`src/rtl/led_pkg.sv`:
```
// -----------------------------------------------------------------------------
// led_pkg
// Shared definitions for the LED fade driver:
//   - chan_state_t : per-channel ramp state encoding
//                    (IDLE=0, ATTACK=1, HOLD=2, DECAY=3)
//   - DEF_PWM_BITS / DEF_NUM_LEDS : default geometry for the iCEstick build
//   - clamp_add / clamp_sub : saturating level arithmetic
// The helpers work on a fixed CALC_W-bit operand. That covers levels up to
// 16 bits plus one carry bit, so a sum never wraps before it is clamped.
// -----------------------------------------------------------------------------
package led_pkg;

    typedef enum logic [1:0] {
        ST_IDLE   = 2'd0,
        ST_ATTACK = 2'd1,
        ST_HOLD   = 2'd2,
        ST_DECAY  = 2'd3
    } chan_state_t;

    localparam int DEF_PWM_BITS = 8;
    localparam int DEF_NUM_LEDS = 4;

    // Widest supported level (16 bits) plus a carry bit.
    localparam int CALC_W = 17;

    // min(a + b, max_v); the sum cannot overflow CALC_W for 16-bit operands.
    function automatic logic [CALC_W-1:0] clamp_add(
        input logic [CALC_W-1:0] a,
        input logic [CALC_W-1:0] b,
        input logic [CALC_W-1:0] max_v
    );
        logic [CALC_W-1:0] sum;
        sum = a + b;
        return (sum > max_v) ? max_v : sum;
    endfunction

    // max(a - b, 0) without ever wrapping below zero.
    function automatic logic [CALC_W-1:0] clamp_sub(
        input logic [CALC_W-1:0] a,
        input logic [CALC_W-1:0] b
    );
        return (a > b) ? (a - b) : '0;
    endfunction

endpackage

```
`src/rtl/led_pwm_channel.sv`:
```
// -----------------------------------------------------------------------------
// led_pwm_channel
// One LED channel: brightness level register, attack/decay ramp FSM, duty
// latch and PWM comparator.
//
// Configuration macro: LED_FADE_GAMMA_EN
//   defined     : the duty latch takes (level*level) >> PWM_BITS, and MAX maps to MAX
//   not defined : the duty latch takes the level directly (linear fade)
//
// Ports
//   clk        in   1         system clock
//   rst        in   1         synchronous reset, active-high
//   step_tick  in   1         one-clk ramp step strobe from the shared prescaler
//   req        in   1         1 = ramp towards full, 0 = decay towards off
//   pwm_cnt    in   PWM_BITS  shared free-running PWM counter
//   led        out  1         registered PWM drive for this LED
//   level      out  PWM_BITS  current brightness level
// -----------------------------------------------------------------------------
module led_pwm_channel
    import led_pkg::*;
#(
    parameter int PWM_BITS    = DEF_PWM_BITS,
    parameter int ATTACK_STEP = 255,
    parameter int DECAY_STEP  = 4
) (
    input  logic                clk,
    input  logic                rst,
    input  logic                step_tick,
    input  logic                req,
    input  logic [PWM_BITS-1:0] pwm_cnt,
    output logic                led,
    output logic [PWM_BITS-1:0] level
);

    localparam logic [PWM_BITS-1:0] MAX   = '1;
    localparam logic [CALC_W-1:0]   MAX_W = CALC_W'(MAX);
    localparam logic [CALC_W-1:0]   ATT_W = CALC_W'(ATTACK_STEP);
    localparam logic [CALC_W-1:0]   DEC_W = CALC_W'(DECAY_STEP);

    chan_state_t         state;
    logic [CALC_W-1:0]   level_w;
    logic [CALC_W-1:0]   next_w;
    logic [PWM_BITS-1:0] next_level;
    logic [PWM_BITS-1:0] duty;
    logic [PWM_BITS-1:0] duty_src;
    logic                at_max;
    logic                at_zero;
    logic                wrap;

    // The candidate level is computed in the wider domain and then clamped.
    // After clamping it always fits back into PWM_BITS.
    always_comb begin
        level_w    = CALC_W'(level);
        next_w     = req ? clamp_add(level_w, ATT_W, MAX_W) : clamp_sub(level_w, DEC_W);
        next_level = next_w[PWM_BITS-1:0];
        at_max     = (next_level == MAX);
        at_zero    = (next_level == '0);
    end

    assign wrap = (pwm_cnt == MAX);

    // The level and the ramp state move only on step_tick. The state is chosen
    // from the request and the post-update level, so IDLE and HOLD always match
    // level 0 and level MAX.
    always_ff @(posedge clk) begin
        if (rst) begin
            level <= '0;
            state <= ST_IDLE;
        end else if (step_tick) begin
            level <= next_level;
            case (state)
                ST_IDLE: begin
                    if (req) state <= at_max ? ST_HOLD : ST_ATTACK;
                end
                ST_ATTACK: begin
                    if (!req)        state <= at_zero ? ST_IDLE : ST_DECAY;
                    else if (at_max) state <= ST_HOLD;
                end
                ST_HOLD: begin
                    if (!req) state <= at_zero ? ST_IDLE : ST_DECAY;
                end
                ST_DECAY: begin
                    if (req)          state <= at_max ? ST_HOLD : ST_ATTACK;
                    else if (at_zero) state <= ST_IDLE;
                end
                default: state <= ST_IDLE;
            endcase
        end
    end

`ifdef LED_FADE_GAMMA_EN
    logic [2*PWM_BITS-1:0] level_sq;

    // Squaring gives a perceptually even fade. Full scale is pinned to MAX so
    // that the LED still reaches true full-on.
    always_comb begin
        level_sq = {{PWM_BITS{1'b0}}, level} * {{PWM_BITS{1'b0}}, level};
        duty_src = (level == MAX) ? MAX : level_sq[2*PWM_BITS-1:PWM_BITS];
    end
`else
    assign duty_src = level;
`endif

    // Duty is latched only at the period boundary, so each PWM period is clean.
    // The latch reads the pre-update level. A step on the wrap cycle therefore
    // becomes visible one period later.
    always_ff @(posedge clk) begin
        if (rst) begin
            duty <= '0;
            led  <= 1'b0;
        end else begin
            if (wrap) duty <= duty_src;
            led <= (pwm_cnt < duty) || (duty == MAX);
        end
    end

endmodule

```
`src/rtl/led_fade_driver.sv`:
```
// -----------------------------------------------------------------------------
// led_fade_driver
// PWM LED driver that gives every channel a soft attack/decay ramp, so a
// rotating one-hot request pattern shows up as a fading comet trail.
// This block owns the shared step prescaler, the free-running PWM counter,
// the frame strobe and the busy reduction. Each LED gets one led_pwm_channel.
//
// Configuration macro: LED_FADE_GAMMA_EN (gamma-corrected duty, see
// led_pwm_channel). When it is undefined the fade is linear.
//
// Ports
//   clk        in   1         system clock (12 MHz on the iCEstick)
//   rst        in   1         synchronous reset, active-high
//   en_i       in   1         ramp enable; low freezes the prescaler and all levels
//   led_req_i  in   NUM_LEDS  per-channel request (1 = ramp up, 0 = decay)
//   led_o      out  NUM_LEDS  registered PWM drive to the LED pins, active-high
//   frame_o    out  1         one-clk pulse on the cycle pwm_cnt has wrapped to 0
//   busy_o     out  1         registered: high while any channel level is non-zero
// -----------------------------------------------------------------------------
module led_fade_driver
    import led_pkg::*;
#(
    parameter int NUM_LEDS    = DEF_NUM_LEDS,
    parameter int PWM_BITS    = DEF_PWM_BITS,
    parameter int STEP_CYCLES = 46875,
    parameter int ATTACK_STEP = 255,
    parameter int DECAY_STEP  = 4
) (
    input  logic                clk,
    input  logic                rst,
    input  logic                en_i,
    input  logic [NUM_LEDS-1:0] led_req_i,
    output logic [NUM_LEDS-1:0] led_o,
    output logic                frame_o,
    output logic                busy_o
);

    localparam int                  PRE_W    = (STEP_CYCLES > 1) ? $clog2(STEP_CYCLES) : 1;
    localparam logic [PRE_W-1:0]    PRE_LAST = PRE_W'(STEP_CYCLES - 1);
    localparam logic [PWM_BITS-1:0] MAX      = '1;

    logic [PRE_W-1:0]    prescaler;
    logic                step_tick;
    logic [PWM_BITS-1:0] pwm_cnt;
    logic [PWM_BITS-1:0] level [NUM_LEDS];
    logic [NUM_LEDS-1:0] level_nz;

    // The prescaler holds its count while en_i is low, so a pause does not
    // restart the current step interval.
    assign step_tick = en_i && (prescaler == PRE_LAST);

    always_ff @(posedge clk) begin
        if (rst) begin
            prescaler <= '0;
        end else if (en_i) begin
            prescaler <= step_tick ? '0 : prescaler + 1'b1;
        end
    end

    // The PWM runs regardless of en_i. A frozen level keeps glowing at its
    // frozen duty.
    always_ff @(posedge clk) begin
        if (rst) begin
            pwm_cnt <= '0;
            frame_o <= 1'b0;
            busy_o  <= 1'b0;
        end else begin
            pwm_cnt <= pwm_cnt + 1'b1;
            // Marks the cycle where pwm_cnt holds 0 after a wrap. The cycle
            // after reset is not a wrap, so it does not pulse.
            frame_o <= (pwm_cnt == MAX);
            busy_o  <= |level_nz;
        end
    end

    for (genvar i = 0; i < NUM_LEDS; i++) begin : gen_ch
        led_pwm_channel #(
            .PWM_BITS    (PWM_BITS),
            .ATTACK_STEP (ATTACK_STEP),
            .DECAY_STEP  (DECAY_STEP)
        ) u_ch (
            .clk       (clk),
            .rst       (rst),
            .step_tick (step_tick),
            .req       (led_req_i[i]),
            .pwm_cnt   (pwm_cnt),
            .led       (led_o[i]),
            .level     (level[i])
        );

        assign level_nz[i] = (level[i] != '0);
    end

endmodule

```
`config.mk`:
```
export PLATFORM = asap7
export DESIGN_NAME = led_fade_driver
export DESIGN_NICKNAME = d
export VERILOG_FILES = /design/src/rtl/led_pkg.sv /design/src/rtl/led_pwm_channel.sv /design/src/rtl/led_fade_driver.sv
export SDC_FILE = /design/constraint.sdc
export NUM_CORES = 1
export LEC_CHECK = 0
export ABC_AREA = 1
export ABC_CLOCK_PERIOD_IN_PS = 410
export BUFFER_PORTS_ARGS = -buffer_cell BUFx3_ASAP7_75t_R
export CORE_MARGIN = 2
export CORE_UTILIZATION = 40
export CORNER = TC
export CTS_CLUSTER_SIZE = 25
export DETAILED_ROUTE_END_ITERATION = 8
export PLACE_DENSITY = 0.68
export SLEW_MARGIN = 20
export SYNTH_ARGS = -nofsm -noshare
export SYNTH_HDL_FRONTEND = slang
export SYNTH_HIERARCHICAL = 1
export SYNTH_MINIMUM_KEEP_SIZE = 0
export SYNTH_SLANG_ARGS = --single-unit
```
`constraint.sdc`:
```
# times in ps, capacitances in fF
create_clock -name clk -period 410 [get_ports clk]
set_clock_uncertainty 20 [all_clocks]
set_input_delay 20.5 -clock clk [delete_from_list [all_inputs] [get_ports clk]]
set_output_delay 20.5 -clock clk [all_outputs]
set_load 2 [all_outputs]
```
Yosys cells after proc, flatten, opt, wreduce, memory -nomap -nowiden
Cells that the tools add are included.
- input bits: 7
- memories kept: 0
- register bits after elaboration: 94
- bits in read-only memories: 0
- bits in latches: 0
- output and inout port bits: 6
- bits in writable memories: 0
- bitwise logic cells: 0
- order comparisons: 12
- muxes and demuxes: 13
- shift-type cells: 0
- multipliers: 0
- div/mod/pow operators: 0
- equal/unequal tests: 6
- add/sub/neg operators: 10
- reductions and logical operators: 10
- operators with widths (operator ; number):
    $mux 8 ; 12
    $eq 8x8->1 const B ; 5
    $add 8x8->9 const B ; 4
    $gt 9x8->1 const B ; 4
    $gt 8x3->1 const B ; 4
    $lt 8x8->1 ; 4
    $reduce_bool 8->1 ; 4
    $sub 8x3->8 const B ; 4
    $add 16x1->16 const B ; 1
    $eq 16x16->1 const B ; 1
    $mux 16 ; 1
    $add 8x1->8 const B ; 1
    $logic_or 1x1->1 ; 4
    $reduce_or 4->1 ; 1
    $logic_and 1x1->1 ; 1

Depth between registers and ports, before layout
- depth in word-level cells: 4
- depth in mapped cells: 11
- gate-level depth less buffers: 10

Cells and area by module
Netlist, hierarchy kept.
- by module, submodules not included (module ; instances ; cells an instance ; area each (µm²) ; seq. area each (µm²)):
    led_pwm_channel ; 4 ; 107 ; 13.880 ; 4.374
    led_fade_driver ; 1 ; 184 ; 24.247 ; 7.582

Least setup slack after synthesis
Ideal clock, no wire load.
- kind: register to register
- start point: reg prescaler[1]
- end point: reg gen_ch[0].u_ch.level[7]
- data required time: 368.5 ps
- slack: 85.8 ps
- stages on the path, launching flop included: 11
- path buffers: 1
- library setup time: 21.5 ps
- data arrival time: 282.7 ps
- cell sequence: DFFHQNx1 INVx2 NAND2x2 NOR2x1 NAND3x2 NOR2x1 BUFx8 AND3x4 AND2x2 AO21x1 AOI21x1
- cells in the longest elaborated chain, start to end: 2
- ends and longest elaborated chain (item ; line ; text):
    start: declaration ; led_fade_driver.sv:42 ; logic [PRE_W-1:0] prescaler;
    start signal: assignment ; led_fade_driver.sv:56 ; prescaler <= step_tick ? '0 : prescaler + 1'b1;
    $eq 16x16->1 ; led_fade_driver.sv:50 ; assign step_tick = en_i && (prescaler == PRE_LAST);
    $logic_and 1x1->1 ; led_fade_driver.sv:50 ;
    named net step_tick ; led_fade_driver.sv:43 ; logic step_tick;
    end signal: assignment ; led_pwm_channel.sv:70 ; level <= next_level;
    end: declaration ; led_pwm_channel.sv:32 ; output logic [PWM_BITS-1:0] level
The timed path passes the listed nets, and every way through them passes these cells.
A chain may end at the register's enable or synchronous reset.

Worst setup path after layout
- start point: reg prescaler[1]
- end point: reg gen_ch[1].u_ch.level[7]
- cells in the longest elaborated chain, start to end: 2
- ends and longest elaborated chain (item ; line):
    $eq 16x16->1 ; led_fade_driver.sv:50
    $logic_and 1x1->1 ; led_fade_driver.sv:50
    named net step_tick ; led_fade_driver.sv:43
    end signal: assignment ; led_pwm_channel.sv:70
    end: declaration ; led_pwm_channel.sv:32
The timed path passes the listed nets, and every way through them passes these cells.

==> reports/qor.yml <==
setup_path:
  critPathKind: "reg -> reg"
  cp_top_family: "simple AND/OR/NAND/NOR gates"
  reg2reg_slack_ps: 54
  crit_slowest_cell: "DFFHQNx1"
  path_common_cell: "NOR2x1"
  reg2reg_from: "prescaler[1]$_SDFFE_PP0P_"
  critPathBufInv: 2
  reg2regPathDepth: 10
  cp_cell_sequence: "INVx2 -> NAND2x2 -> NOR2x1 -> NAND3x2 -> NOR2x1 -> BUFx3 -> AND3x4 -> AND2x2 -> AO21x1 -> AOI21x1"
  critPathRequiredTime_ps: 439
  r2r_end: "gen_ch[1].u_ch/level[7]$_SDFFE_PP0P_"
  end_kind: "flip-flop"
  crit_fanout: 14
  critPathLaunchType: "flip-flop"
  crit_arrival_ps: 385
  cp_slowest_stage_delay_ps: 83
drt:
  routed_wl_mm: 1.27
  m4WireLength_um: 61
  post_drt_wl_per_cell_um: 1.71
  drc_errors: 0
  routed-via-count: 5029
  wl_m3_um: 632
  drt-pass1-iter-count: 3
  via_per_inst: 6.81
  m2_length_um: 549
  ant_nets: 0
  first_iter_violations: 87
grt:
  track_usage: 0.0479
  grt_max_degree: 65
  grt_pass1_vias: 4719
  overflow: 0
  grt_pass1_wl_mm: 2.13
placement:
  place.gp.congestion: 0.527
  place_area_sq_um: 81.9
  port_buffers: 12
  dpl.cell_count: 711
  dp_hpwl_um: 930
layout:
  finish.instance_area_sq_um: 84.9
  drive_gt1_frac: 0.252
  fin_cells: 738
  layout_common_cells: "DFFHQNx1, AOI21x1, INVx1"
  diodes: 0
  final_common_cell: "DFFHQNx1"
  fin_nets: 638
  area_delta_synth_final_pct: 6.42
timing:
  rsz0062_at_grt: "false"
  setup_viol_count_final: 0
  fin_setup_tns_ps: 0
  drv_slew: 0
  fmax_mhz: 2810
  tightestPinTransition_ps: 159
  hold_violations: 0
  relSlewSlack: 0.504
  hold_ws_ps: 4.99
  fin_crit_sh: 0.868
  period_needed_ps: 356
cts:
  cts.sink_count: 86
  htreeDepth: 3
  clock_latency_ps: 65
  clockBufferDepth: 2
  ctsResizeCount: 0
  clkTransAtPathRegs_ps: 25
  clock-root-buffer: "BUFx4"
  cts_tree: "done"
  cts_made_buffers: 9
floorplanning:
  start_util: 0.413
  die_area_sq_um: 328
  coreArea_sq_um: 193
  num_io_pins: 13
  die_w_um: 18.1
  die_h_um: 18.1
  rows: 51
yosys:
  syn_area_sq_um: 79.8
  syn_inst: 612
  ys_seq_elements: 86
  synthesis.nets: 619
  yosysWarnings: 36
  yosysSeqAreaShare: 0.314
  synth.avg_cell_area_sq_um: 0.130
  synth_cell_types: 34
power:
  vdd_drop_max_mv: 1.57
  total_power_mw: 0.458
  p_leak_nw: 83.0
  p_switching_mw: 0.100
  clockPowerShare: 0.408
  sw_frac_of_total: 0.218
  seq_power_share: 0.547
  power_frac_comb: 0.045
  powerDensity_mw_per_mm2: 5400
  p_int_mw: 0.358
min_path:
  whs_path_depth: 5
  min-delay-start: "en_i"
  min_to: "prescaler[1]$_SDFFE_PP0P_"
  hp-class: "in -> reg"
job:
  maxCapViolCount: 0
run_status:
  outcome: "finished clean"
-- cells by family after synthesis --
| kind of cell | Yosys count | share of synthesized area |
|---|---|---|
| flip-flops | 86 | 0.314 |
| AO/OA/AOI/OAI | 163 | 0.226 |
| AND/OR/NAND/NOR | 251 | 0.346 |
| XOR/XNOR | 19 | 0.0382 |
| buffers and inverters | 93 | 0.0753 |
-- flip-flops by register name, indices dropped and copies added, names as in the netlist --
register           cells
gen_ch.u_ch/duty      28
gen_ch.u_ch/level     28
frame_o                1
gen_ch.u_ch/led        4
busy_o                 1
prescaler             16
pwm_cnt                8
-- cell type report --
type                    instances  area, sq um
fillers                       935          108
clock buffers                  16         2.23
well taps                     102         2.97
repair buffers                 29         2.43
flip-flops and latches         86         25.1
inverters                      72         3.48
multi-input cells             433         48.7
-- metrics by stage --
step	util	worst slack, ps
floorplan	-	85.8
global placement	0.423	65.8
detailed placement	0.423	61.9
CTS	0.439	56.9
global route	0.439	41.0
finish	0.439	54.2
-- what timing repair did --
action,in CTS,in global routing
endpoints found under the hold margin,42,0
setup buffers,0,0
endpoints found under the setup margin,0,0
hold buffers,11,0
-- power by group through the flow --
stage | combinational (mW) | clock, mW | sequential [mW]
after floorplan | 0.0191 | 0 | 0.260
after global placement | 0.0189 | 0 | 0.261
after detailed placement | 0.0191 | 0 | 0.261
after CTS | 0.0209 | 0.189 | 0.250
after global routing | 0.0218 | 0.197 | 0.251
final | 0.0207 | 0.187 | 0.250
-- synthesized netlist by cell type --
cell type / instances / share of area
OAI21x1: 18 / 0.026
NOR3x1: 7 / 0.014
AND3x1: 12 / 0.013
AOI22x1: 8 / 0.015
BUFx6f: 3 / 0.0055
AND2x2: 19 / 0.021
AO21x1: 39 / 0.043
XOR2x2: 6 / 0.012
AND3x2: 4 / 0.0051
NAND2x2: 6 / 0.011
NAND3x2: 7 / 0.026
AOI21x1: 82 / 0.12
INVx1: 61 / 0.033
OA21x2: 15 / 0.019
BUFx2: 9 / 0.0082
NOR2x1: 53 / 0.058
INVx4: 4 / 0.0044
OR3x1: 38 / 0.042
OR4x1: 13 / 0.017
NOR3x2: 3 / 0.011
XNOR2x2: 13 / 0.026
OR2x2: 4 / 0.0044
DFFHQNx1: 86 / 0.31
AO31x2: 1 / 0.0029
INVx2: 3 / 0.0022
AND4x2: 8 / 0.012
INVx3: 4 / 0.0037
NOR2x2: 13 / 0.024
BUFx8: 4 / 0.0088
AND3x4: 5 / 0.013
NAND3x1: 13 / 0.026
BUFx12f: 1 / 0.0033
NAND2x1: 46 / 0.050
BUFx4f: 4 / 0.0058
-- per-layer routing --
| metal | share of wire | GRT usage |
|---|---|---|
| M5 | 0.017 | 0.0137 |
| M2 | 0.43 | 0.113 |
| M6 | 0 | 0 |
| M7 | 0 | 0 |
| M4 | 0.048 | 0.0113 |
| M3 | 0.50 | 0.0948 |
-- worst max path at each step --
stage                                                      end                 startpoint  depth (start not counted)  slack, ps
after global routing      gen_ch[1].u_ch/level[7]$_SDFFE_PP0P_  prescaler[0]$_SDFFE_PP0P_                          9         41
after global placement    gen_ch[1].u_ch/level[7]$_SDFFE_PP0P_  prescaler[1]$_SDFFE_PP0P_                         10         66
final                     gen_ch[1].u_ch/level[7]$_SDFFE_PP0P_  prescaler[1]$_SDFFE_PP0P_                         10         54
after floorplan           gen_ch[0].u_ch/level[7]$_SDFFE_PP0P_  prescaler[1]$_SDFFE_PP0P_                         10         86
after CTS                 gen_ch[1].u_ch/level[7]$_SDFFE_PP0P_  prescaler[1]$_SDFFE_PP0P_                         10         57
after detailed placement  gen_ch[3].u_ch/level[7]$_SDFFE_PP0P_  prescaler[1]$_SDFFE_PP0P_                         10         62
-- worst register-to-register path: stages, from the launching register on --
cell and delay [ps]:
DFFHQNx1 83, INVx2 19, NAND2x2 13, NOR2x1 20
NAND3x2 23, NOR2x1 19, BUFx3 39, AND3x4 45
AND2x2 24, AO21x1 23, AOI21x1 12
Note: power is estimated with default switching activity, not from simulation.
